## src/rtl/traffic_pkg.sv

```systemverilog
// Shared definitions for the traffic-light controller and the LED output stage.
//
// Contents:
//   - state_e        : 3-bit FSM state encoding (MG1, MG2, MY, SG1, SG2, SY, WALK)
//   - SIG_*          : bit positions inside the 7-bit lamp vector
//   - PAT_*          : lamp patterns driven in each phase
//   - state_pattern  : state -> lamp pattern lookup
//   - pattern_legal  : true for the five lamp patterns that may ever be shown
//   - max_u          : constant helper for sizing counters
package traffic_pkg;

  localparam int unsigned SigW = 7;

  // Bit positions inside the lamp vector.
  localparam int unsigned SIG_R_M  = 0;
  localparam int unsigned SIG_Y_M  = 1;
  localparam int unsigned SIG_G_M  = 2;
  localparam int unsigned SIG_R_S  = 3;
  localparam int unsigned SIG_Y_S  = 4;
  localparam int unsigned SIG_G_S  = 5;
  localparam int unsigned SIG_WALK = 6;

  typedef enum logic [2:0] {
    StMg1  = 3'd0,
    StMg2  = 3'd1,
    StMy   = 3'd2,
    StSg1  = 3'd3,
    StSg2  = 3'd4,
    StSy   = 3'd5,
    StWalk = 3'd6
  } state_e;

  // Lamp patterns, written MSB (walk) first.
  localparam logic [SigW-1:0] PAT_MG   = 7'b0001100;  // g_m, r_s
  localparam logic [SigW-1:0] PAT_MY   = 7'b0001010;  // y_m, r_s
  localparam logic [SigW-1:0] PAT_SG   = 7'b0100001;  // r_m, g_s
  localparam logic [SigW-1:0] PAT_SY   = 7'b0010001;  // r_m, y_s
  localparam logic [SigW-1:0] PAT_WALK = 7'b1001001;  // r_m, r_s, walk

  function automatic logic [SigW-1:0] state_pattern(input state_e s);
    logic [SigW-1:0] p;
    unique case (s)
      StMg1, StMg2: p = PAT_MG;
      StMy:         p = PAT_MY;
      StSg1, StSg2: p = PAT_SG;
      StSy:         p = PAT_SY;
      StWalk:       p = PAT_WALK;
      // Unused code maps to the reset pattern; the FSM leaves it on the next edge.
      default:      p = PAT_MG;
    endcase
    return p;
  endfunction

  function automatic logic pattern_legal(input logic [SigW-1:0] p);
    return (p == PAT_MG) || (p == PAT_MY) || (p == PAT_SG) ||
           (p == PAT_SY) || (p == PAT_WALK);
  endfunction

  function automatic int unsigned max_u(input int unsigned a, input int unsigned b);
    return (a > b) ? a : b;
  endfunction

endpackage

```

## src/rtl/tick_prescaler.sv

```systemverilog
// Free-running clock divider producing the timing tick.
//
// Parameters:
//   TICK_DIV : clocks per tick (>= 2)
// Ports:
//   clk   : clock
//   rst_n : asynchronous active-low reset, counter returns to 0
//   tick  : one-cycle pulse on every TICK_DIV-th clock; the first pulse is
//           consumed by the TICK_DIV-th rising edge after reset release
module tick_prescaler #(
  parameter int unsigned TICK_DIV = 50_000_000
) (
  input  logic clk,
  input  logic rst_n,
  output logic tick
);

  localparam int unsigned CntW = $clog2(TICK_DIV);
  localparam logic [CntW-1:0] CntMax = CntW'(TICK_DIV - 1);

  logic [CntW-1:0] cnt_q, cnt_d;

  always_comb begin
    cnt_d = cnt_q + CntW'(1);
    if (cnt_q == CntMax) begin
      cnt_d = '0;
    end
  end

  always_ff @(posedge clk or negedge rst_n) begin
    if (!rst_n) begin
      cnt_q <= '0;
    end else begin
      cnt_q <= cnt_d;
    end
  end

  // Decoded straight from the register, so the pulse is glitch-free and
  // depends on no input.
  assign tick = (cnt_q == CntMax);

endmodule

```

## src/rtl/traffic_controller.sv

```systemverilog
// Timed traffic-light sequencer for a main/side street crossing with a
// pedestrian phase.
//
// Parameters:
//   TICK_DIV : clocks per timing tick (>= 2)
//   T_BASE   : main/side base green length in ticks
//   T_EXT    : side-green extension in ticks
//   T_YEL    : yellow length in ticks
//   T_WALK   : all-red walk phase length in ticks
// Ports:
//   clk      : clock, all state changes on the rising edge
//   rst_n    : asynchronous active-low reset
//   sensor   : side-street car present (synchronous level)
//   walk_req : pedestrian button (synchronous pulse or level)
//   signal   : registered lamp vector {walk, g_s, y_s, r_s, g_m, y_m, r_m}
//   state_o  : current state code, debug only
module traffic_controller
  import traffic_pkg::*;
#(
  parameter int unsigned TICK_DIV = 50_000_000,
  parameter int unsigned T_BASE   = 6,
  parameter int unsigned T_EXT    = 3,
  parameter int unsigned T_YEL    = 2,
  parameter int unsigned T_WALK   = 4
) (
  input  logic            clk,
  input  logic            rst_n,
  input  logic            sensor,
  input  logic            walk_req,
  output logic [SigW-1:0] signal,
  output logic [2:0]      state_o
);

  localparam int unsigned TMax = max_u(max_u(T_BASE, T_EXT), max_u(T_YEL, T_WALK));
  localparam int unsigned TmrW = $clog2(TMax + 1);

  state_e          state_q, state_d;
  logic [TmrW-1:0] timer_q, timer_d;
  logic            walk_pend_q, walk_pend_d;
  logic [SigW-1:0] signal_q, signal_d;

  logic            tick;
  logic [TmrW-1:0] dur_m1;
  logic            state_done;

  tick_prescaler #(
    .TICK_DIV (TICK_DIV)
  ) u_tick_prescaler (
    .clk   (clk),
    .rst_n (rst_n),
    .tick  (tick)
  );

  // Last tick-count value of the current state (duration - 1).
  always_comb begin
    dur_m1 = TmrW'(T_BASE - 1);
    unique case (state_q)
      StMy, StSy: dur_m1 = TmrW'(T_YEL - 1);
      StSg2:      dur_m1 = TmrW'(T_EXT - 1);
      StWalk:     dur_m1 = TmrW'(T_WALK - 1);
      default:    dur_m1 = TmrW'(T_BASE - 1);
    endcase
  end

  assign state_done = tick && (timer_q == dur_m1);

  always_comb begin
    state_d     = state_q;
    timer_d     = timer_q;
    walk_pend_d = walk_pend_q;

    if (tick) begin
      timer_d = timer_q + TmrW'(1);
    end

    unique case (state_q)
      StMg1: begin
        // Sensor only matters on the terminating tick; a busy side street
        // cuts the main green short.
        if (state_done) state_d = sensor ? StMy : StMg2;
      end
      StMg2: begin
        if (state_done) state_d = StMy;
      end
      StMy: begin
        if (state_done) state_d = StSg1;
      end
      StSg1: begin
        if (state_done) state_d = sensor ? StSg2 : StSy;
      end
      StSg2: begin
        if (state_done) state_d = StSy;
      end
      StSy: begin
        // A press landing on the terminating edge counts even though it
        // never reaches the latch.
        if (state_done) state_d = (walk_pend_q || walk_req) ? StWalk : StMg1;
      end
      StWalk: begin
        if (state_done) state_d = StMg1;
      end
      default: begin
        state_d = StMg1;
      end
    endcase

    // No state transitions to itself, so any change is a state entry.
    if (state_d != state_q) begin
      timer_d = '0;
    end

    if ((state_d == StWalk) && (state_q != StWalk)) begin
      walk_pend_d = 1'b0;
    end else if (walk_req && (state_q != StWalk)) begin
      walk_pend_d = 1'b1;
    end

    // Lamps follow the next state so they change on the same edge as state_q.
    signal_d = state_pattern(state_d);
  end

  always_ff @(posedge clk or negedge rst_n) begin
    if (!rst_n) begin
      state_q     <= StMg1;
      timer_q     <= '0;
      walk_pend_q <= 1'b0;
      signal_q    <= PAT_MG;
    end else begin
      state_q     <= state_d;
      timer_q     <= timer_d;
      walk_pend_q <= walk_pend_d;
      signal_q    <= signal_d;
    end
  end

  assign signal  = signal_q;
  assign state_o = state_q;

endmodule
```

## config.mk

```make
export PLATFORM = ihp-sg13g2
export DESIGN_NAME = traffic_controller
export DESIGN_NICKNAME = d
export VERILOG_FILES = /design/src/rtl/traffic_pkg.sv /design/src/rtl/tick_prescaler.sv /design/src/rtl/traffic_controller.sv
export SDC_FILE = /design/constraint.sdc
export NUM_CORES = 1
export LEC_CHECK = 0
export BUFFER_PORTS_ARGS = -buffer_cell sg13g2_buf_2
export CORE_UTILIZATION = 54
export DETAILED_ROUTE_END_ITERATION = 8
export PLACE_DENSITY_LB_ADDON = 0.25
export SETUP_SLACK_MARGIN = 0.4
export SYNTH_ARGS = -nofsm -noshare
export SYNTH_HDL_FRONTEND = slang
export SYNTH_SLANG_ARGS = --single-unit
```

## constraint.sdc

```tcl
create_clock -name clk -period 1.5 [get_ports clk]
set_clock_uncertainty 0.15 [all_clocks]
set_input_delay 0.45 -clock clk [delete_from_list [all_inputs] [get_ports clk]]
set_output_delay 0.45 -clock clk [all_outputs]
set_load 0.02 [all_outputs]
```

==> results of run 1 <==
==> power breakdown <==
group	switching, W	total, W	internal, W
logic	0.0000160	0.0000224	0.00000629
clock network	0.000258	0.000523	0.000265
registers	0.0000000000000000000343	0.00140	0.00140
total	0.000274	0.00195	0.00167
==> how the worst min path moves through the flow <==
stage | endpoint | cells after the start
2_1_floorplan | u_tick_prescaler.cnt_q[0] | 1
3_3_place_gp | u_tick_prescaler.cnt_q[1] | 1
3_5_place_dp | u_tick_prescaler.cnt_q[6] | 1
4_1_cts | u_tick_prescaler.cnt_q[6] | 1
5_1_grt | u_tick_prescaler.cnt_q[6] | 1
6_report | u_tick_prescaler.cnt_q[6] | 1
==> Yosys cell counts <==
library cell / n / share of area
o21ai_1: 9 / 0.022
nor4_2: 1 / 0.0058
and4_1: 1 / 0.0038
buf_2: 2 / 0.0048
nand3_1: 12 / 0.029
dfrbpq_1: 40 / 0.52
a21oi_1: 11 / 0.026
xor2_1: 10 / 0.038
nand3b_1: 1 / 0.0034
mux2_1: 2 / 0.0096
and3_1: 1 / 0.0034
buf_1: 6 / 0.012
or4_1: 1 / 0.0038
xnor2_1: 14 / 0.054
inv_1: 14 / 0.020
nand2_1: 19 / 0.037
nor3_1: 5 / 0.012
nor2b_1: 4 / 0.0096
and4_2: 1 / 0.0043
and2_1: 7 / 0.017
a221oi_1: 4 / 0.015
nand4_1: 11 / 0.032
nand2b_1: 6 / 0.014
or2_1: 2 / 0.0048
a22oi_1: 1 / 0.0029
buf_4: 1 / 0.0038
nor2_1: 27 / 0.052
or3_1: 3 / 0.010
a21o_1: 2 / 0.0067
nor4_1: 8 / 0.023
==> routing by layer <==
layer,up-vias,share of wire,GRT usage
Metal3,65,0.40,0.108
Metal1,997,-,-
Metal5,-,0.0027,0
Metal2,890,0.54,0.196
Metal4,2,0.055,0.00136
==> critical path, cell delays in order (launching register included) <==
cell	delay (ns)
dfrbpq_1	0.19
and4_2	0.19
and3_1	0.15
and4_2	0.19
o21ai_1	0.11
buf_4	0.13
buf_1	0.08
and2_1	0.08
nor4_2	0.09
==> stage by stage <==
step | utilization | total power (W) | hold WS (ns) | area [um^2] | setup TNS (ns)
finish | 0.776 | 0.00195 | 0.139 | 5120 | 0
CTS | 0.720 | 0.00196 | 0.135 | 4750 | 0
detailed placement | 0.638 | 0.00144 | 0.123 | 4210 | -0.00438
floorplan | - | 0.00142 | 0.0999 | 3840 | -0.0884
global route | 0.776 | 0.00201 | 0.156 | 5120 | -0.690
global placement | 0.638 | 0.00144 | 0.122 | 4210 | 0
==> logic make-up (layout without fill, tap and decap cells) <==
family	count (synthesis)	after routing	synth area share
xor gates and xnor gates	24	24	0.0924
DFF	40	40	0.520
and+or+nand+nor	110	110	0.265
buffers and inverters	23	120	0.0404
AOI/OAI and AO/OA	27	27	0.0731
muxes	2	2	0.00962
==> state kept, by name, indices dropped and copies added (netlist names) <==
signal,flops
timer_q,3
walk_pend_q,1
state_o,3
u_tick_prescaler.cnt_q,26
signal,7
==> final cells by class <==
cell class                      count  area (um^2)  area share
Clock buffer                       15          174      0.0340
Inverter                           14         81.6      0.0160
Multi-Input combinational cell    163         1810       0.353
Sequential cell                    40         1980       0.387
Timing Repair Buffer               91         1070       0.210
==> repair_timing <==
item	4_1_cts	5_1_grt
pin swaps	12	15
resized for setup	40	29
setup buffers	15	19
endpoints found under the setup margin	42	43
==> results by group, run 1 <==
Run status
  – Status: finished clean

Synth
  – Synthesized instance count: 226
  – Register area share after synthesis: 0.520
  – Synthesized Nets: 230
  – Distinct cells, synth: 30
  – YS warnings: 1
  – Syn Std Cell Area: 3770 um^2
  – Avg Cell Area, Syn: 16.7 um^2
  – Register bit total from synthesis: 40

Timing
  – Fmax: 669 MHz
  – Crit path time final: about 1.5 ns
  – Crit share post-route: 0.997
  – Measured slew at the worst slew-check pin: 0.221 ns
  – Setup ws final: around 0.0052 ns
  – Slew headroom: 0.912
  – Max-fanout violation count: 0
  – RSZ-0062 raised after global routing: yes
  – Final Hold Fails: 0
  – Slew Limit Fails: 0
  – Final Setup Violations: 0

Worst setup path
  – Beginning of the critical path: u_tick_prescaler.cnt_q[2]
  – Critical R2R Launch: u_tick_prescaler.cnt_q[2]
  – Crit Path Category: flop to flop
  – Critical path peak fanout: 7
  – Worst Setup EP: state_o[1]
  – Critical path required time: ~1.4 ns
  – Crit. End Element: flop
  – Setup crit start kind: flop
  – FF-to-FF setup slack: between 0.005 and 0.006 ns
  – R2R Path End: state_o[1]
  – Worst R2R Path Depth: 8
  – WP data arrival: 1.43 ns

Layout
  – Number of fill cells in the layout: 264
  – Commonest non-fill, non-tap cell in the layout: buf_1
  – Ant diodes: 0
  – Fin nets: 323
  – Most frequent cells in the layout: buf_1 (59), dfrbpq_1 (28), nor2_1 (24)
  – Layout cell share with drive strength beyond 1: 0.269
  – Non-Filler Instances: 323
  – Syn-to-layout area delta: 35.7%

Floorplan
  – Die area: 14100 um^2
  – Initial core utilization: 0.572
  – N_taps: 0
  – Io pins: 14
  – Core area: 6590 um^2
  – Site Rows: 21
  – Die width: 119 um
  – Die Y-Extent: 119 um

Drt
  – Via/cell ratio: 6.05
  – Vias after detailed routing: slightly below 2000
  – Initial DRC count: 133
  – Routed Wire Length: 7410 um
  – Residual DRC: 0
  – Post-DR wirelength/cell: approximately 23 um
  – First-pass DRT Iterations: 4
  – Final ANT Viol Nets: 0
  – Metal4 wire length: 405 um
  – Wire length on Metal2: 4010 um
  – Wire length on Metal3: 2970 um

Power and ir drop
  – Maximum vdd ir drop: 3.21 mV
  – Pwr/cell area: 381 nW/um^2
  – P_leak: approximately 130 nW

CTS
  – CTS tree: built
  – # clock sinks: 40
  – Num CTS Buffers: 9
  – CTS root buffer: buf_4
  – Hold_buf cts: 0
  – H-tree level count: 3
  – Clock slew at reported path FFs: 0.05 ns
  – Worst skew pair latency: around 0.23 ns
  – Clock Tree Buf Depth: 2

Global route
  – Pin count of the biggest net entering global routing: 9
  – First-pass GRT wire length: 11600 um
  – GRT overflow: 0
  – Initial antenna violation count: 0
  – Total Routing Usage GR: 0.0737
  – Vias in the first global route: 1899

Hold path
  – Hold WC Path Type: flop to flop
  – Worst Hold Launch: u_tick_prescaler.cnt_q[6]

Placed design
  – Place WS: -0.00438 ns
  – Port bufs: 13
  – Detailed placement HPWL: approximately 4600 um
  – GP Congestion: between 0.4 and 0.5
  – Placed cells: 274

Job
  – Max-cap violations: 0
(Power assumes the default switching activity.)
==> run 2, diff against run 1 <==
SYNTH_HIERARCHICAL = 1   (was unset)
==> results by group, run 2 <==
Timing
  – Final Hold Fails: 0 (unchanged)
  – Measured slew at the worst slew-check pin: 0.239 ns (+0.0189 ns)
  – Final Setup Violations: 23 (+23)
  – Fmax: 533 MHz (-20%)
  – Setup TNS: -6.19 ns (-6.19 ns)
  – RSZ-0062 raised after global routing: yes
  – Crit share post-route: 1.25 (+0.255)
  – Slew headroom: 0.904 (-0.00756)
  – Crit path time final: 1.88 ns (+0.382 ns)
  – Setup ws final: -0.377 ns (-0.382 ns)
  – Max-fanout violation count: 0 (unchanged)
  – Slew Limit Fails: 0 (unchanged)

Drt
  – Wire length on Metal2: 4710 um (+17%)
  – Wire length on Metal3: 3590 um (+21%)
  – Via/cell ratio: 6.51 (+7.6%)
  – First-pass DRT Iterations: 4 (unchanged)
  – Vias after detailed routing: 2226 (+14%)
  – Residual DRC: 0 (unchanged)
  – Metal4 wire length: 809 um (+100%)
  – Post-DR wirelength/cell: 26.6 um (+16%)
  – Top Layer Used: Metal4
  – Routed Wire Length: 9110 um (+23%)
  – Final ANT Viol Nets: 0 (unchanged)
  – Initial DRC count: 154 (+16%)

Layout
  – Ant diodes: 0 (unchanged)
  – Syn-to-layout area delta: 37.4%
  – Layout cell share with drive strength beyond 1: 0.275 (+0.00550)
  – Area of the multi-input gates: 1770 um^2 (-1.8%)
  – Largest register FFs: 26 (unchanged)
  – Largest register by flop count: u_tick_prescaler/cnt_q
  – FF+latch area: 1990 um^2 (+0.64%)
  – Most frequent cells in the layout: buf_1 (79), buf_2 (21), dfrbpq_1 (21)
  – Fin nets: 341 (+5.6%)
  – Commonest non-fill, non-tap cell in the layout: buf_1
  – Number of fill cells in the layout: 242 (-8.3%)

Power and ir drop
  – Power Total: 0.00196 W (+0.54%)
  – P_leak: 134 nW (+1.1%)
  – Pwr/cell area: 370 nW/um^2 (-2.9%)
  – Maximum vdd ir drop: 3.98 mV (+24%)

Floorplan
  – Core area: 6670 um^2 (+1.2%)
  – Io pins: 14 (unchanged)
  – Die area: 14300 um^2 (+1.6%)
  – Initial core utilization: 0.578 (+0.00598)
  – Die Y-Extent: 119 um (+0.78%)
  – N_taps: 0 (unchanged)
  – Die width: 119 um (+0.78%)
  – Site Rows: 21 (unchanged)

Placed design
  – Port bufs: 13 (unchanged)
  – GP Congestion: 0.458 (+0.97%)
  – Detailed placement HPWL: 4940 um (+7.1%)

Synth
  – Avg Cell Area, Syn: 17.4 um^2 (+4.1%)
  – Cell taking the most area after synthesis: dfrbpq_1
  – Post-synthesis mux area share: 0.0146 (+0.00497)
  – Most common cell in the netlist: dfrbpq_1
  – Compound-Gate Fraction of Synth Area: 0.102 (+0.0285)
  – Synthesized instance count: 222 (-1.8%)
  – Distinct cells, synth: 33 (+10%)
  – Xor-xnor portion of the synthesized cell area: 0.0678 (-0.0246)
  – Synthesized Nets: 226 (-1.7%)
  – Simple-gate share of the synthesized area: 0.261 (-0.00337)
  – YS warnings: 4 (+3)
  – Yosys top cell area share: 0.508 (-0.0112)
  – Area contributors post-synth: dfrbpq_1 (51%), xnor2_1 (5.3%), nand4_1 (4.8%), a21oi_1 (3.8%), o21ai_1 (3.5%)
  – Register bit total from synthesis: 40 (unchanged)
  – Largest family of logic cells by synthesized area: simple AND/OR/NAND/NOR gates
  – Main synth FF type: dfrbpq_1
  – Register area share after synthesis: 0.508 (-0.0112)
  – Syn Std Cell Area: 3850 um^2 (+2.2%)
  – Synth cell count leaders: dfrbpq_1 (40), nand4_1 (17), a21oi_1 (16), o21ai_1 (15)

Global route
  – Initial antenna violation count: 0 (unchanged)
  – GRT overflow: 0 (unchanged)
  – Total Routing Usage GR: 0.0832 (+0.00952)
  – First-pass GRT wire length: 13000 um (+13%)
  – Vias in the first global route: 2050 (+8.0%)
  – Pin count of the biggest net entering global routing: 9 (unchanged)

Worst setup path
  – Setup crit start kind: flop
  – Crit. End Element: flop
  – Critical path required time: 1.46 ns (+0.02 ns)
  – Critical path peak fanout: 6 (-1)
  – CP max stage cell: dfrbpq_2
  – Critical Path Max Stage Delay: 0.19 ns (about the same)
  – Crit Path Category: flop to flop
  – CP cell instances: and4_1 > nand4_1 > nor4_2 > buf_2 > buf_1 > and3_1 > o21ai_1 > mux2_2 > nand2_2 > mux2_1
  – WP data arrival: 1.84 ns (+0.41 ns)

Run status
  – Status: finished with violations
  – Failing checks: setup timing

Job
  – Max-cap violations: 0 (unchanged)

Hold path
  – Hold WC Path Type: flop to flop

CTS
  – CTS root buffer: buf_4
  – # clock sinks: 40 (unchanged)
  – H-tree level count: 3 (unchanged)
  – Worst skew pair latency: 0.23 ns (about the same)
  – Num CTS Buffers: 9 (unchanged)
  – Clock Tree Buf Depth: 2 (unchanged)
  – CTS tree: built
  – Clock slew at reported path FFs: 0.04 ns (about the same)
run 2: cell types whose count changed in the layout (fill, tap and decap cells not counted), moves of 6 or more:
cell      before  now
nor2_1        24   13
buf_1         59   79
xor2_1        10    4
o21ai_1        9   15
nand4_1       11   17
nand2_1       16   10
buf_2         14   21
dfrbpq_1      28   21
dfrbpq_2      12   19
run 2: per-layer routing:
| metal | up-vias | global-route usage |
|---|---|---|
| Metal2 | 1030 | 0.224 |
| Metal3 | 141 | 0.119 |
| Metal5 | - | 0 |
| Metal1 | 1055 | - |
| Metal4 | 0 | 0.00399 |
run 2: cell families after synthesis:
kind of cell | count (synthesis)
flip-flops | 40
AO/OA/AOI/OAI | 40
AND/OR/NAND/NOR | 99
XOR/XNOR | 18
buffers and inverters | 22
multiplexers | 3
run 2: per-stage QoR:
stage | area (um^2) | std cells | worst slack [ns] | hold WS (ns) | util
3_5_place_dp | 4380 | 290 | -0.229 | 0.190 | 0.657
3_3_place_gp | 4380 | 290 | -0.218 | 0.181 | 0.657
5_1_grt | 5300 | 342 | -0.480 | 0.207 | 0.794
6_report | 5300 | 342 | -0.377 | 0.199 | 0.794
2_1_floorplan | 3940 | 222 | -0.304 | 0.107 | -
4_1_cts | 5080 | 328 | -0.220 | 0.196 | 0.762
run 2: repair_timing:
item                                    CTS  global route
resized for setup                        52            18
hold buffers                              0             0
setup buffers                            22            14
pin swaps                                14            15
endpoints found under the setup margin   42            43
run 2: worst max-delay path: cells and delay by family, from the launching register on:
family | cells | cell delay [ns]
flip-flops | 1 | 0.19
AND/OR/NAND/NOR | 5 | 0.74
AO/OA/AOI/OAI | 1 | 0.12
buffers and inverters | 2 | 0.23
multiplexers | 2 | 0.34
run 2: path summary, 6_finish.rpt:
| check | depth (start not counted) | to | startpoint | slack (ns) |
|---|---|---|---|---|
| worst max-delay path | 10 | signal[3] | u_tick_prescaler/cnt_q[3] | -0.38 |
| worst min-delay path | 2 | u_tick_prescaler/cnt_q[0] | u_tick_prescaler/cnt_q[0] | 0.20 |
| worst max register to register | 10 | signal[3] | u_tick_prescaler/cnt_q[3] | -0.38 |
| worst min register to register | 2 | u_tick_prescaler/cnt_q[0] | u_tick_prescaler/cnt_q[0] | 0.20 |
| max in group asynchronous | 2 | u_tick_prescaler/cnt_q[1] | rst_n | 0.59 |
| min in group asynchronous | 1 | u_tick_prescaler/cnt_q[11] | rst_n | 0.30 |
run 2: cell type report:
cell class / count / share of cell area
inverters: 12 / 0.0130
clock buffers: 16 / 0.0343
flip-flops and latches: 40 / 0.376
repair buffers: 114 / 0.241
multi-input cells: 160 / 0.335
run 2: report_power, final:
part	switching (W)	internal (W)
clock network	0.000259	0.000272
logic	0.0000161	0.00000729
registers	0.0000000000000000000205	0.00140
==> run 3, diff against run 2 <==
BUFFER_PORTS_ARGS = -buffer_cell sg13g2_buf_1   (was -buffer_cell sg13g2_buf_2)
CORE_UTILIZATION = 60   (was 54)
clock period = 1.75 ns   (was 1.5 ns; I/O delays follow)
==> results by group, run 3 (synthesis gave the netlist of run 2 again) <==
Job
  – Max-cap violations: 0 (unchanged)

CTS
  – H-tree level count: 3 (unchanged)
  – Hold_buf cts: 0 (unchanged)
  – Clock slew at reported path FFs: 0.05 ns (about the same)
  – Worst skew pair latency: 0.23 ns (about the same)
  – Num CTS Buffers: 9 (unchanged)
  – # clock sinks: 40 (unchanged)
  – CTS root buffer: buf_4
  – CTS tree: built
  – Clock Tree Buf Depth: 2 (unchanged)

Power and ir drop
  – Sequential share of power: 0.721 (+0.004)
  – Clock Power Share: 0.269 (-0.002)
  – Power Total: 0.00167 W (-15%)
  – Combinational power share: 0.010 (-0.002)
  – Pwr/cell area: 339 nW/um^2 (-8.4%)
  – Sw Share: 0.137 (-0.00353)
  – Switching pwr: 0.000228 W (-17%)
  – Maximum vdd ir drop: 3.49 mV (-12%)
  – Internal power: 0.00144 W (-15%)
  – P_leak: 108 nW (-20%)

Drt
  – Residual DRC: 0 (unchanged)
  – Via/cell ratio: 6.47 (-0.59%)
  – First-pass DRT Iterations: 4 (unchanged)
  – Routed Wire Length: 7720 um (-15%)
  – Final ANT Viol Nets: 0 (unchanged)
  – Initial DRC count: 191 (+24%)
  – Vias after detailed routing: 2064 (-7.3%)
  – Post-DR wirelength/cell: 24.2 um (-9.2%)

Layout
  – Largest register by flop count: u_tick_prescaler/cnt_q
  – Syn-to-layout area delta: 27.7%
  – Non-Filler Instances: 319 (-6.7%)
  – Final core occ: 0.817 (+0.0229)
  – Layout cell share with drive strength beyond 1: 0.266 (-0.00840)
  – Largest register FFs: 26 (unchanged)
  – Fin nets: 318 (-6.7%)
  – FF+latch area: 1970 um^2 (-1.0%)
  – Commonest non-fill, non-tap cell in the layout: buf_1
  – Design area: 4920 um^2 (-7.1%)
  – Number of fill cells in the layout: 222 (-8.3%)
  – Area of the multi-input gates: 1810 um^2 (+2.2%)
  – Most frequent cells in the layout: buf_1 (62), dfrbpq_1 (32), buf_2 (24)
  – Ant diodes: 0 (unchanged)

Global route
  – First-pass GRT wire length: 11600 um (-11%)
  – Vias in the first global route: 1898 (-7.4%)
  – Total Routing Usage GR: 0.0793 (-0.00397)
  – GRT overflow: 0 (unchanged)
  – Initial antenna violation count: 0 (unchanged)
  – Pin count of the biggest net entering global routing: 9 (unchanged)

Timing
  – Fmax: 511 MHz (-4.1%)
  – Measured slew at the worst slew-check pin: 0.221 ns (-0.0180 ns)
  – Slew Limit Fails: 0 (unchanged)
  – Slew headroom: 0.912 (+0.00718)
  – Setup ws final: -0.207 ns (+0.169 ns)
  – Crit path time final: 1.96 ns (+0.0806 ns)
  – RSZ-0062 raised after global routing: yes
  – Max-fanout violation count: 0 (unchanged)
  – Crit share post-route: 1.12 (-0.133)
  – Final Setup Violations: 10 (-57%)
  – Final Hold Fails: 0 (unchanged)

Worst setup path
  – Critical path peak fanout: 2 (-4)
  – WP data arrival: 1.91 ns (+0.07 ns)
  – Crit. End Element: flop
  – Setup crit start kind: flop
  – Crit Path Category: flop to flop
  – Critical path required time: 1.71 ns (+0.25 ns)

Floorplan
  – Site Rows: 20 (-4.8%)
  – Io pins: 14 (unchanged)
  – Die area: 13300 um^2 (-7.1%)
  – N_taps: 0 (unchanged)
  – Die Y-Extent: 115 um (-3.6%)
  – Core area: 6020 um^2 (-9.7%)
  – Initial core utilization: 0.640 (+0.0618)
  – Die width: 115 um (-3.6%)

Placed design
  – Placed cells: 264 (-9.0%)
  – Place WS: -0.0756 ns (+0.153 ns)
  – Detailed placement HPWL: 4970 um (+0.65%)
  – Port bufs: 13 (unchanged)
  – GP Congestion: 0.473 (+3.2%)
  – Placed inst area: 4140 um^2 (-5.6%)

Run status
  – Status: finished with violations
  – Failing checks: setup timing

Hold path
  – Hold WC Path Type: flop to flop
run 3: power groups by stage:
stage | clock [W] | sequential [W] | combinational [W]
floorplan | 0 | 0.00122 | 0.0000000250
global placement | 0 | 0.00122 | 0.0000165
detailed placement | 0 | 0.00122 | 0.0000175
CTS | 0.000454 | 0.00120 | 0.0000176
global route | 0.000497 | 0.00120 | 0.0000193
finish | 0.000449 | 0.00120 | 0.0000175
run 3: worst paths after layout:
kind                       cells after the start                        from                         end  slack [ns]
setup / recovery                              19  u_tick_prescaler/cnt_q[23]  u_tick_prescaler/cnt_q[25]       -0.21
min in group asynchronous                      1                       rst_n                 walk_pend_q        0.42
max in group asynchronous                      3                       rst_n                   signal[3]        0.62
hold / removal                                 1   u_tick_prescaler/cnt_q[3]   u_tick_prescaler/cnt_q[3]        0.15
setup reg to reg                              19  u_tick_prescaler/cnt_q[23]  u_tick_prescaler/cnt_q[25]       -0.21
hold reg to reg                                1   u_tick_prescaler/cnt_q[3]   u_tick_prescaler/cnt_q[3]        0.15
run 3: area by class of cell:
class | count | share of cell area
flip-flops and latches | 40 | 0.401
multi-input cells | 160 | 0.369
repair buffers | 91 | 0.180
clock buffers | 16 | 0.0369
inverters | 12 | 0.0136
run 3: stage by stage:
step	TNS [ns]	hold slack, ns
after global placement	0	0.130
after detailed placement	-0.266	0.133
final	-0.740	0.146
after global routing	-2.07	0.170
after floorplan	-0.133	0.107
after CTS	-0.00928	0.146
run 3: routing by layer:
metal / GRT usage / wire length [um]
Metal4: 0.00623 / 813
Metal2: 0.230 / 4410
Metal3: 0.0979 / 2500
Metal5: 0 / 0
run 3: critical path: stages, from the launching register on:
cell      delay (ns)
dfrbpq_2        0.19
and2_1          0.10
buf_1           0.09
buf_1           0.09
buf_1           0.07
buf_1           0.06
buf_1           0.06
buf_1           0.06
buf_2           0.08
buf_1           0.06
buf_1           0.06
buf_2           0.08
buf_8           0.07
buf_8           0.06
buf_8           0.06
buf_8           0.06
nand4_1         0.12
buf_1           0.11
o21ai_1         0.13
a21oi_2         0.08
run 3: timing repair:
| action | CTS | global route |
|---|---|---|
| pin swaps | 6 | 24 |
| gates resized for setup | 18 | 48 |
| cloned | 0 | 0 |
| setup buffers | 23 | 16 |
| hold endpoints to repair | 0 | 0 |
| endpoints found under the setup margin | 29 | 30 |
